### src/rtl/seq_sort_engine_if.sv
// Sample-in / sorted-out stream bundle for seq_sort_engine.
// master = upstream/downstream side, slave = the engine.
interface seq_sort_if #(
  parameter int DATA_W = 6
);
  logic              in_valid;
  logic              in_ready;
  logic [DATA_W-1:0] in_data;
  logic              mode;
  logic              out_valid;
  logic              out_ready;
  logic [DATA_W-1:0] out_data;
  logic              out_last;

  modport master (
    output in_valid, in_data, mode, out_ready,
    input  in_ready, out_valid, out_data, out_last
  );

  modport slave (
    input  in_valid, in_data, mode, out_ready,
    output in_ready, out_valid, out_data, out_last
  );
endinterface

### src/rtl/seq_sort_engine.sv
// Serial-load, odd-even transposition sorter streaming the sorted frame
// out ascending or descending; median of the last frame held on out_med.
module seq_sort_engine #(
  parameter int DATA_W = 6,
  parameter int NUM    = 5,
  parameter int CNT_W  = $clog2(NUM + 1)
) (
  input  logic              clk,
  input  logic              rst,
  seq_sort_if.slave         sif,
  output logic [DATA_W-1:0] out_med,
  output logic              busy
);

  typedef enum logic [1:0] {
    LOAD = 2'd0,
    SORT = 2'd1,
    OUT  = 2'd2
  } state_e;

  localparam logic [CNT_W-1:0] LAST_IDX = CNT_W'(NUM - 1);

  state_e state_q, state_d;

  logic [DATA_W-1:0] arr_q [NUM];
  logic [DATA_W-1:0] arr_d [NUM];
  logic [DATA_W-1:0] swp   [NUM];
  logic [CNT_W-1:0]  idx_q, idx_d;
  logic [CNT_W-1:0]  pass_q, pass_d;
  logic [CNT_W-1:0]  oidx_q, oidx_d;
  logic              mode_q, mode_d;

  logic              in_ready_q, in_ready_d;
  logic              out_valid_q, out_valid_d;
  logic [DATA_W-1:0] out_data_q, out_data_d;
  logic              out_last_q, out_last_d;
  logic [DATA_W-1:0] out_med_q, out_med_d;
  logic              busy_q, busy_d;

  logic             accept;
  logic             hs;
  logic [CNT_W-1:0] end_oidx;

  assign accept   = (state_q == LOAD) && sif.in_valid && in_ready_q;
  assign hs       = out_valid_q && sif.out_ready;
  assign end_oidx = mode_q ? '0 : LAST_IDX;

  // One transposition stage; pairs are disjoint so in-order updates are safe.
  always_comb begin
    swp = arr_q;
    for (int unsigned i = 0; i < unsigned'(NUM - 1); i++) begin
      if ((i[0] == pass_q[0]) && (arr_q[i] > arr_q[i+1])) begin
        swp[i]   = arr_q[i+1];
        swp[i+1] = arr_q[i];
      end
    end
  end

  always_comb begin
    state_d = state_q;
    unique case (state_q)
      LOAD: if (accept && (idx_q == LAST_IDX)) state_d = SORT;
      SORT: if (pass_q == LAST_IDX)            state_d = OUT;
      OUT:  if (hs && (oidx_q == end_oidx))    state_d = LOAD;
      default:                                 state_d = LOAD;
    endcase
  end

  always_comb begin
    arr_d  = arr_q;
    idx_d  = idx_q;
    pass_d = pass_q;
    oidx_d = oidx_q;
    mode_d = mode_q;
    unique case (state_q)
      LOAD: begin
        if (accept) begin
          arr_d[idx_q] = sif.in_data;
          if (idx_q == '0) mode_d = sif.mode;
          idx_d  = (idx_q == LAST_IDX) ? '0 : idx_q + 1'b1;
          pass_d = '0;
        end
      end
      SORT: begin
        arr_d = swp;
        if (pass_q == LAST_IDX) begin
          pass_d = '0;
          oidx_d = mode_q ? LAST_IDX : '0;
        end else begin
          pass_d = pass_q + 1'b1;
        end
      end
      OUT: begin
        // oidx parks on the final element rather than wrapping.
        if (hs && (oidx_q != end_oidx)) begin
          oidx_d = mode_q ? oidx_q - 1'b1 : oidx_q + 1'b1;
        end
      end
      default: ;
    endcase
  end

  // Outputs are registered from next-state values so they line up with state_q.
  always_comb begin
    in_ready_d  = (state_d == LOAD);
    out_valid_d = (state_d == OUT);
    busy_d      = (state_d != LOAD);
    out_data_d  = out_valid_d ? arr_d[oidx_d] : '0;
    out_last_d  = out_valid_d && (oidx_d == end_oidx);
    out_med_d   = out_med_q;
    if ((state_q == SORT) && (state_d == OUT)) out_med_d = arr_d[NUM/2];
  end

  always_ff @(posedge clk or posedge rst) begin
    if (rst) begin
      state_q <= LOAD;
    end else begin
      state_q <= state_d;
    end
  end

  always_ff @(posedge clk or posedge rst) begin
    if (rst) begin
      for (int unsigned i = 0; i < unsigned'(NUM); i++) arr_q[i] <= '0;
      idx_q       <= '0;
      pass_q      <= '0;
      oidx_q      <= '0;
      mode_q      <= 1'b0;
      in_ready_q  <= 1'b0;
      out_valid_q <= 1'b0;
      out_data_q  <= '0;
      out_last_q  <= 1'b0;
      out_med_q   <= '0;
      busy_q      <= 1'b0;
    end else begin
      arr_q       <= arr_d;
      idx_q       <= idx_d;
      pass_q      <= pass_d;
      oidx_q      <= oidx_d;
      mode_q      <= mode_d;
      in_ready_q  <= in_ready_d;
      out_valid_q <= out_valid_d;
      out_data_q  <= out_data_d;
      out_last_q  <= out_last_d;
      out_med_q   <= out_med_d;
      busy_q      <= busy_d;
    end
  end

  assign sif.in_ready  = in_ready_q;
  assign sif.out_valid = out_valid_q;
  assign sif.out_data  = out_data_q;
  assign sif.out_last  = out_last_q;
  assign out_med       = out_med_q;
  assign busy          = busy_q;

endmodule

### src/flat_wrapper.sv
// flat-port wrapper written by rule: the top's interface ports become plain ports
module seq_sort_engine_flat 
#(
  parameter int DATA_W = 6,
  parameter int NUM    = 5,
  parameter int CNT_W  = $clog2(NUM + 1)
)
  (clk, rst, out_med, busy, sif_in_valid, sif_in_data, sif_mode, sif_out_ready, sif_in_ready, sif_out_valid, sif_out_data, sif_out_last);
  seq_sort_if #(.DATA_W(DATA_W)) sif_i ();
  input  logic clk;
  input  logic rst;
  output logic [DATA_W-1:0] out_med;
  output logic busy;
  input wire logic [$bits(sif_i.in_valid)-1:0] sif_in_valid;
  input wire logic [$bits(sif_i.in_data)-1:0] sif_in_data;
  input wire logic [$bits(sif_i.mode)-1:0] sif_mode;
  input wire logic [$bits(sif_i.out_ready)-1:0] sif_out_ready;
  output wire logic [$bits(sif_i.in_ready)-1:0] sif_in_ready;
  output wire logic [$bits(sif_i.out_valid)-1:0] sif_out_valid;
  output wire logic [$bits(sif_i.out_data)-1:0] sif_out_data;
  output wire logic [$bits(sif_i.out_last)-1:0] sif_out_last;
  assign sif_i.in_valid = sif_in_valid;
  assign sif_i.in_data = sif_in_data;
  assign sif_i.mode = sif_mode;
  assign sif_i.out_ready = sif_out_ready;
  assign sif_in_ready = sif_i.in_ready;
  assign sif_out_valid = sif_i.out_valid;
  assign sif_out_data = sif_i.out_data;
  assign sif_out_last = sif_i.out_last;
  seq_sort_engine #(.DATA_W(DATA_W), .NUM(NUM), .CNT_W(CNT_W)) u_core (.clk(clk), .rst(rst), .sif(sif_i), .out_med(out_med), .busy(busy));
endmodule
### config.mk
export PLATFORM = ihp-sg13g2
export DESIGN_NAME = seq_sort_engine_flat
export DESIGN_NICKNAME = d
export VERILOG_FILES = /design/src/rtl/seq_sort_engine_if.sv /design/src/rtl/seq_sort_engine.sv /design/src/flat_wrapper.sv
export SDC_FILE = /design/constraint.sdc
export NUM_CORES = 1
export LEC_CHECK = 0
export BUFFER_PORTS_ARGS = -buffer_cell sg13g2_buf_2
export CAP_MARGIN = 5
export CORE_ASPECT_RATIO = 1.25
export CORE_MARGIN = 35
export CORE_UTILIZATION = 34
export CTS_CLUSTER_DIAMETER = 120
export DETAILED_ROUTE_END_ITERATION = 7
export PLACE_DENSITY = 0.53
export SLEW_MARGIN = 20
export SYNTH_ARGS = -nofsm -noshare
export SYNTH_HDL_FRONTEND = slang
export SYNTH_SLANG_ARGS = --single-unit
### constraint.sdc
create_clock -name clk -period 2 [get_ports clk]
set_clock_uncertainty 0.2 [all_clocks]
set_input_delay 0.4 -clock clk [delete_from_list [all_inputs] [get_ports clk]]
set_output_delay 0.4 -clock clk [all_outputs]
set_load 0.01 [all_outputs]
==> impl_metrics.ini, run 1 <==
[floorplanning]
die_area_um2 = 48700
die_width_um = 205
num_tap_cells = 0
io_pins = 27
core.rowCount = 43
fp.coreArea_um2 = 21800
die_y_um = 238
initial_core_util_pct = 35.2

[power_and_ir_drop]
power_density_nw_per_um2 = 808
sequentialPowerShare_pct = 35.2
power.share.combinational_pct = 41.7
p_int_mw = 4.63
netSwitchingPower_mw = 2.53
power_mw = 7.16
clkPwrFrac_pct = 23.1
ir_drop_mv = 12.3
swShare_pct = 35.4
power_leakage_nw = 855

[final_layout]
drive_above_1_share_pct = 12.6
final_util_pct = 40.6
register_area_um2 = 2790
area_growth_syn_to_layout_pct = 15.2
postLayoutCellArea_um2 = 8860
nFillCells = 1405
diodes = 0
fin_nets = 651
multi_input_area_um2 = 4020
stdcell_count = 645

[status]
failed_checks = fanout limit
status = complete, but fails checks

[sta]
clock.fmax_mhz = 522
drv_fanout = 1
finalMaxSlewViolations = 0
fin_crit_ns = 1.91
maxSlewHeadroom_pct = 82.5
timing.hold.ws_ns = 0.0641
tightestPinTransition_ns = 0.440
final-hold-violation-count = 0
fin_setup_tns_ns = 0
worst_slack_ns = 0.0861
setup_viol = 0
period_share_pct = 95.7
rsz0062_at_grt = true

[critical_path]
endpoint_kind = flop
path_cells = nor2b_2 -> a221oi_1 -> nand3_1 -> a21o_2 -> mux2_1 -> a221oi_1 -> buf_2 -> a22oi_1 -> or3_1
crit_arrival_ns = 1.89
r2r_cells = 9
r2r-start = u_core.arr_q[13]$_DFF_PP0_
cpMaxStageDelayCell = dfrbpq_1
crit_end = u_core.sif.out_data[2]$_DFF_PP0_
path_buf_inv = 1
worstSetupStartpoint = u_core.arr_q[13]$_DFF_PP0_
crit_path_max_incr_delay_ns = 0.28
r2r_end = u_core.sif.out_data[2]$_DFF_PP0_
crit_cells = 9
cp-start-kind = flop
required_ns = 1.97
path_class = reg -> reg
cp_top_family = compound AO/OA/AOI/OAI gates
regToRegSetupSlack_ns = 0.09
cp_common_cell = a221oi_1
critPathMaxFanout = 6

[clock_network]
tritoncts = done
hold_buffers = 0
cts_root_buffer = buf_8
clk_pin_slew_worst_paths_ns = 0.03
cts_buffer_depth = 2
cts.sinks = 57
numCtsBuffers = 17
insertion_delay_ns = 0.30
cts_max_level = 4

[logic_synthesis]
synth.area.top_cells = dfrbpq_1, nand2_1, nand3_1
synth.top_cell.area_share_pct = 36.3
synthTopCellsByCount = nand2_1, dfrbpq_1, nand3_1
yosys_warnings = 1
netlist_area_um2 = 7690
synth.most_common_cell = nand2_1
avgSynthCellArea_um2 = 14.1
netlist_instances = 544
synth_flop_cell = dfrbpq_1
yosysTopAreaCell = dfrbpq_1
ys_ff_latch = 57
seq_area_frac_synth_pct = 36.3
yosysUniqueCellTypes = 37
syn_nets = 555

[placement]
pre_cts_ws_ns = -0.0399
gp_congestion = 0.489
port_buffers = 26
hpwl_um = 15600
place_area_um2 = 7930
place_inst = 608

[detailed_routing]
firstDrtPassIters = 5
wirelength_um = 19200
vias = 4338
drt_iter0_drc = 288
final_antenna_net_count = 0
wl_per_cell_um = 29.7
post_drt_via_cell_ratio = 6.73
drc = 0

[min_path]
hold_start = sif_mode
hp-class = in -> reg
hold_depth = 3

[global_routing]
grt_overflow = 0
grt_pass1_wl_um = 29000
grt_pass1_vias = 4185
antenna_found_initial = 0
grt_usage_pct = 5.27
grt_max_degree = 17

[flow_run]
maxCapViolCount = 0
==> cells by family after synthesis <==
family	Yosys count	share of synthesized area (%)
xor gates and xnor gates	4	0.755
DFF	57	36.3
and+or+nand+nor	236	28.0
buffers and inverters	92	11.9
AOI/OAI and AO/OA	138	19.0
muxes	17	4.01
==> registers in the layout, indices dropped and copies added (netlist names) <==
register / flops
u_core.sif.out_last: 1
u_core.idx_q: 3
u_core.arr_q: 30
u_core.state_q: 1
u_core.pass_q: 3
u_core.busy: 1
u_core.sif.out_valid: 1
u_core.oidx_q: 3
u_core.sif.out_data: 6
u_core.mode_q: 1
u_core.out_med: 6
u_core.sif.in_ready: 1
==> metal layers <==
layer   global-route usage, %  routed length (um)  vias up
Metal1                      -                   -     2153
Metal4                  0.325                1380        0
Metal5                      0                   0        -
Metal2                   13.5                9850     1996
Metal3                   7.81                7950      189
==> power groups by stage <==
stage               clock network (mW)  registers (mW)  logic [mW]
detailed placement                   0            2.53        2.81
finish                            1.65            2.52        2.99
global placement                     0            2.53        2.81
floorplan                            0            2.35        2.33
global route                      1.73            2.57        3.29
CTS                               1.68            2.52        2.84
==> placed cells by master, fill, tap and decap left out, types with 2 or more instances in the layout <==
master    instances
inv_1            50
buf_8             3
xnor2_1           2
o21ai_1          42
nor2_2            4
and2_1           12
nor4_2            3
a21oi_1          35
buf_1            80
nor2b_1           9
a21o_1           16
nand4_1          15
nand2b_2          2
nor2b_2           3
or3_1             6
xor2_1            2
dfrbpq_1         56
or2_1             3
nand2_1          59
a221oi_1         20
nor3_1            8
nand2b_1         22
buf_2            44
a22oi_1          23
nor2_1           25
mux2_1           17
nand3b_1          6
and3_1            8
buf_16           16
nand3_1          45
==> tightest hold or removal path, delay by kind of cell <==
family,cells,cell delay [ns]
and+or+nand+nor,1,0.03
AOI/OAI and AO/OA,1,0.04
buffers and inverters,1,0.06
==> repair_timing <==
| item | CTS | global route |
|---|---|---|
| resized for setup | 1 | 8 |
| endpoints found under the setup margin | 5 | 6 |
| pin swaps | 1 | 9 |
| setup buffers | 2 | 11 |
==> layout make-up <==
type / count / share of cell area, %
multi-input cells: 395 / 45.4
flip-flops and latches: 57 / 31.5
repair buffers: 126 / 11.6
clock buffers: 17 / 8.46
inverters: 43 / 2.64
clock inverters: 7 / 0.430
==> worst min-delay path by stage <==
stage | to | slack, ns
2_1_floorplan | u_core.pass_q[2]$_DFFE_PP0P_ | 0.08
3_3_place_gp | u_core.pass_q[2]$_DFFE_PP0P_ | 0.1
3_5_place_dp | u_core.pass_q[2]$_DFFE_PP0P_ | 0.10
4_1_cts | u_core.mode_q$_DFFE_PP0P_ | 0.04
5_1_grt | u_core.mode_q$_DFFE_PP0P_ | 0.04
6_report | u_core.mode_q$_DFFE_PP0P_ | 0.06
(Power assumes the default switching activity.)
==> inputs of run 2 (changes only) <==
- PLACE_DENSITY: 0.53 -> 0.55
- clock period: 2 -> 1.6 ns (I/O delays scaled with it)
==> run 2 against run 1 <==
  * The flow finishes with violations (fanout limit, setup timing)
  * Global-route usage increased by 0.66 points
  * First-iteration DRC count decreased by 31%
  * Flip-flop and latch count unchanged
  * Critical endpoint is now u_core.sif.out_data[3]$_DFF_PP0_
  * Largest cell class unchanged
==> impl_metrics.ini, run 2 (same netlist as run 1, synthesis figures left out) <==
[min_path]
hold_start = sif_in_data[5]
hold_depth = 2
min_to = u_core.arr_q[29]$_DFF_PP0_
hp-class = in -> reg

[critical_path]
crit_path_max_incr_delay_ns = 0.19
r2r_cells = 12
crit_arrival_ns = 1.73
path_buf_inv = 5
cp_common_cell = buf_2
cpMaxStageDelayCell = dfrbpq_2
r2r-start = u_core.arr_q[14]$_DFF_PP0_
regToRegSetupSlack_ns = -0.15
endpoint_kind = flop
path_class = reg -> reg
r2r_end = u_core.sif.out_data[3]$_DFF_PP0_
path_cells = buf_2 -> buf_1 -> nand2b_1 -> a221oi_1 -> o21ai_1 -> buf_2 -> buf_1 -> a21oi_2 -> a221oi_1 -> buf_2 -> nor2_1 -> or3_1
cp_top_family = buffers and inverters
critPathMaxFanout = 7
cp-start-kind = flop
required_ns = 1.58

[floorplanning]
core.rowCount = 43
die_width_um = 205
num_tap_cells = 0
initial_core_util_pct = 35.2
io_pins = 27
fp.coreArea_um2 = 21800
die_area_um2 = 48700
die_y_um = 238

[sta]
finalMaxSlewViolations = 0
rsz0062_at_grt = true
period_share_pct = 109
final-hold-violation-count = 0
tightestPinTransition_ns = 0.261
fin_setup_tns_ns = -1.64
clock.fmax_mhz = 573
timing.hold.ws_ns = 0.0656
setup_viol = 23
maxSlewHeadroom_pct = 89.6
fin_crit_ns = 1.75
worst_slack_ns = -0.146
drv_fanout = 1

[final_layout]
final_cell_mix = buf_1, buf_2, nand2_1
fin_nets = 827
drive_above_1_share_pct = 20.8
area_growth_syn_to_layout_pct = 38.3
stdcell_count = 828
final_util_pct = 48.7
largest_reg_flops = 30
final_common_cell = buf_1
diodes = 0
postLayoutCellArea_um2 = 10600
largest-register = u_core.arr_q

[placement]
place_area_um2 = 9100
hpwl_um = 17200
gp_congestion = 0.532
place_inst = 749
port_buffers = 26

[detailed_routing]
firstDrtPassIters = 4
wirelength_um = 21800
dr_wl_metal4_um = 1820
wl_metal2_um = 11000
drc = 0
wl_per_cell_um = 26.3
vias = 5028
drt_iter0_drc = 199
post_drt_via_cell_ratio = 6.07
maxUsedRoutingLayer = Metal4
wl_metal3_um = 8940
final_antenna_net_count = 0

[power_and_ir_drop]
clkPwrFrac_pct = 21.0
power_leakage_nw = 762
netSwitchingPower_mw = 3.58
ir_drop_mv = 12.7
sequentialPowerShare_pct = 29.9
p_int_mw = 6.71
power_density_nw_per_um2 = 968
power.share.combinational_pct = 49.1
swShare_pct = 34.8

[clock_network]
insertion_delay_ns = 0.30
tritoncts = done
numCtsBuffers = 17
cts.sinks = 57
clk_pin_slew_worst_paths_ns = 0.03
cts_max_level = 4
cts_root_buffer = buf_8
cts_buffer_depth = 2

[global_routing]
antenna_found_initial = 0
grt_overflow = 0
grt_pass1_wl_um = 32600
grt_usage_pct = 5.93
grt_max_degree = 17
grt_pass1_vias = 4737

[status]
failed_checks = fanout limit, setup timing
status = complete, but fails checks

[flow_run]
maxCapViolCount = 0
run 2: cell count changes in the layout (fill, tap and decap cells not counted), sizes merged:
| cell | change |
|---|---|
| buf | +182 |
| dlygate4sd3 | +1 |
run 2: area by class of cell:
class	count	area [um2]
Clock buffer	24	800
Fill cell	1359	11200
Timing Repair Buffer	302	2590
Sequential cell	57	2820
Inverter	43	252
Clock inverter	7	38.1
Multi-Input combinational cell	395	4130
run 2: what timing repair did:
action | in CTS | in global routing
resized for setup | 39 | 42
cloned | 0 | 0
setup endpoints to repair | 27 | 33
hold endpoints to repair | 1 | 0
pin swaps | 46 | 38
setup buffers | 45 | 26
hold buffers | 1 | 0
run 2: worst max-delay path by stage:
stage	slack [ns]	start	depth (start not counted)	endpoint
floorplan	-0.18	u_core.arr_q[8]$_DFF_PP0_	11	u_core.sif.out_data[3]$_DFF_PP0_
global placement	-0.25	sif_in_valid	10	u_core.sif.out_data[2]$_DFF_PP0_
detailed placement	-0.28	sif_in_valid	10	u_core.sif.out_data[3]$_DFF_PP0_
CTS	-0.15	u_core.arr_q[14]$_DFF_PP0_	12	u_core.out_med[3]$_DFFE_PP0P_
global route	-0.26	u_core.arr_q[8]$_DFF_PP0_	9	u_core.sif.out_data[1]$_DFF_PP0_
finish	-0.15	u_core.arr_q[14]$_DFF_PP0_	12	u_core.sif.out_data[3]$_DFF_PP0_
run 2: power groups by stage:
stage                     clock network [mW]  logic, mW  registers [mW]
after detailed placement                   0       4.36            3.06
after global placement                     0       4.30            3.05
final                                   2.16       5.06            3.08
after global routing                    2.26       5.52            3.14
after CTS                               2.19       4.65            3.07
after floorplan                            0       2.92            2.95
run 2: metal layers:
| layer | global-route usage (%) | vias up |
|---|---|---|
| Metal1 | - | 2507 |
| Metal2 | 15.2 | 2269 |
| Metal3 | 8.73 | 252 |
| Metal4 | 0.421 | 0 |
| Metal5 | 0 | - |
run 2: metrics by stage:
step	power, mW	setup slack, ns
final	10.3	-0.146
after floorplan	5.87	-0.180
after CTS	9.91	-0.148
after global placement	7.35	-0.248
after detailed placement	7.42	-0.275
after global routing	10.9	-0.265
==> inputs of run 3 (changes only) <==
- CORE_UTILIZATION: 34 -> 46
- PLACE_DENSITY: 0.55 -> 0.69
==> run 3 against run 2 <==
  * The flow still finishes with violations (fanout limit, setup timing)
  * Non-clock buffer count decreased by 10
  * Critical path depth stayed put
  * Core utilization grew 17 points
  * Clock power about the same
  * Hold slack got worse by 0.054 ns
  * Flip-flop and latch count unchanged
  * Combinational power up 2%
  * Maximum frequency fell by 5.0%
  * Critical endpoint is now u_core.sif.out_data[4]$_DFF_PP0_
  * Highest routed layer is now Metal5
==> impl_metrics.ini, run 3 (same netlist as run 1, synthesis figures left out) <==
[status]
status = complete, but fails checks
failed_checks = fanout limit, setup timing

[sta]
worst_slack_ns = -0.237
rsz0062_at_grt = true
fin_setup_tns_ns = -2.74
clock.fmax_mhz = 544
finalMaxSlewViolations = 0
drv_fanout = 1
tightestPinTransition_ns = 0.234
period_share_pct = 115
fin_crit_ns = 1.84
maxSlewHeadroom_pct = 90.6
final-hold-violation-count = 0
setup_viol = 30

[detailed_routing]
drt_iter0_drc = 338
final_antenna_net_count = 0
wl_metal2_um = 10900
dr_wl_metal4_um = 2480
vias = 5203
wl_per_cell_um = 26.1
drc = 0
firstDrtPassIters = 4
wirelength_um = 21400
post_drt_via_cell_ratio = 6.35
wl_metal3_um = 8010

[critical_path]
path_cells = buf_1 -> buf_8 -> nor2_2 -> buf_2 -> nand3_1 -> or3_1 -> buf_8 -> nand3_1 -> o21ai_1 -> a221oi_1 -> or2_1 -> nand3_1
cp_common_cell = nand3_1
cp_top_family = simple AND/OR/NAND/NOR gates
crit_path_max_incr_delay_ns = 0.23
endpoint_kind = flop
cp-start-kind = flop
cpMaxStageDelayCell = or3_1
required_ns = 1.57
path_buf_inv = 4
critPathMaxFanout = 8
crit_arrival_ns = 1.81
path_class = reg -> reg

[global_routing]
grt_pass1_wl_um = 32200
grt_max_degree = 17
antenna_found_initial = 0
grt_overflow = 0
grt_usage_pct = 7.13
grt_pass1_vias = 4875

[clock_network]
cts_buffer_depth = 2
tritoncts = done
clk_pin_slew_worst_paths_ns = 0.03
cts.sinks = 57
hold_buffers = 0
cts_max_level = 4
cts_root_buffer = buf_8
insertion_delay_ns = 0.30
numCtsBuffers = 17

[final_layout]
largest-register = u_core.arr_q
nFillCells = 815
fin_nets = 817
final_util_pct = 65.8
postLayoutCellArea_um2 = 10600
final_cell_mix = buf_1, buf_2, nand2_1
stdcell_count = 819
area_growth_syn_to_layout_pct = 37.8
largest_reg_flops = 30
final_common_cell = buf_1
diodes = 0
drive_above_1_share_pct = 19.9

[floorplanning]
num_tap_cells = 0
die_y_um = 215
core.rowCount = 37
fp.coreArea_um2 = 16100
die_width_um = 186
die_area_um2 = 39800
io_pins = 27
initial_core_util_pct = 47.7

[placement]
place_inst = 738
place_area_um2 = 9000
gp_congestion = 0.486
port_buffers = 26
hpwl_um = 16500

[power_and_ir_drop]
power_leakage_nw = 427
swShare_pct = 35.1
netSwitchingPower_mw = 3.64
clkPwrFrac_pct = 20.8
power.share.combinational_pct = 49.5
sequentialPowerShare_pct = 29.7
ir_drop_mv = 16.4
power_density_nw_per_um2 = 979
p_int_mw = 6.74

[flow_run]
maxCapViolCount = 0

[min_path]
hp-class = in -> reg
[run 3: changes by cell type in the layout (fill, tap and decap cells not counted), moves of 5 or more]
| cell | delta |
|---|---|
| buf_1 | -8 |
| buf_2 | -7 |
| buf_8 | +5 |
| nand2_1 | +7 |
| nand2_2 | -7 |
[run 3: layout make-up]
type / count / area [um2] / share of cell area (%)
clock inverter: 7 / 38.1 / 0.359
clock buffer: 25 / 807 / 7.62
multi-input combinational: 395 / 4090 / 38.6
inverter: 43 / 249 / 2.34
timing repair buffer: 292 / 2590 / 24.5
sequential: 57 / 2820 / 26.6
[run 3: per-layer routing]
layer / global-route usage (%) / part of all wire [%]
Metal4: 1.10 / 12
Metal5: 0 / 0.061
Metal2: 18.8 / 51
Metal3: 9.73 / 37
[run 3: repair_timing]
action / 4_1_cts / 5_1_grt
endpoints found under the setup margin: 29 / 32
setup buffers: 33 / 22
resized for setup: 41 / 43
pin swaps: 34 / 39
[run 3: final timing paths]
check	startpoint	end	slack, ns	depth (start not counted)
worst min-delay path	sif_mode	u_core.mode_q$_DFFE_PP0P_	0.01	3
worst max register to register	u_core.state_q[0]$_DFF_PP0_	u_core.sif.out_data[4]$_DFF_PP0_	-0.24	12
max in group asynchronous	rst	u_core.arr_q[7]$_DFF_PP0_	0.67	4
min in group asynchronous	rst	u_core.arr_q[5]$_DFF_PP0_	0.13	2
worst max-delay path	u_core.state_q[0]$_DFF_PP0_	u_core.sif.out_data[4]$_DFF_PP0_	-0.24	12
worst min register to register	u_core.out_med[3]$_DFFE_PP0P_	u_core.out_med[3]$_DFFE_PP0P_	0.12	1
[run 3: power groups by stage]
stage / Combinational [mW] / Sequential [mW] / Clock (mW)
finish: 5.14 / 3.08 / 2.16
global route: 5.55 / 3.13 / 2.25
CTS: 4.61 / 3.06 / 2.18
detailed placement: 4.30 / 3.04 / 0
global placement: 4.17 / 3.02 / 0
floorplan: 2.92 / 2.95 / 0
[run 3: worst register-to-register path, stage by stage, from the launching register on]
cell and delay [ns]:
dfrbpq_2 0.20, buf_1 0.09, buf_8 0.09, nor2_2 0.07, buf_2 0.09, nand3_1 0.11, or3_1 0.23, buf_8 0.11
nand3_1 0.05, o21ai_1 0.06, a221oi_1 0.16, or2_1 0.16, nand3_1 0.08
[run 3: stage by stage]
| step | worst slack [ns] | power [mW] | hold WS (ns) |
|---|---|---|---|
| detailed placement | -0.305 | 7.34 | 0.114 |
| floorplan | -0.180 | 5.87 | 0.0781 |
| finish | -0.237 | 10.4 | 0.0120 |
| global placement | -0.224 | 7.19 | 0.110 |
| CTS | -0.178 | 9.85 | 0.00904 |
| global route | -0.310 | 10.9 | 0.0156 |
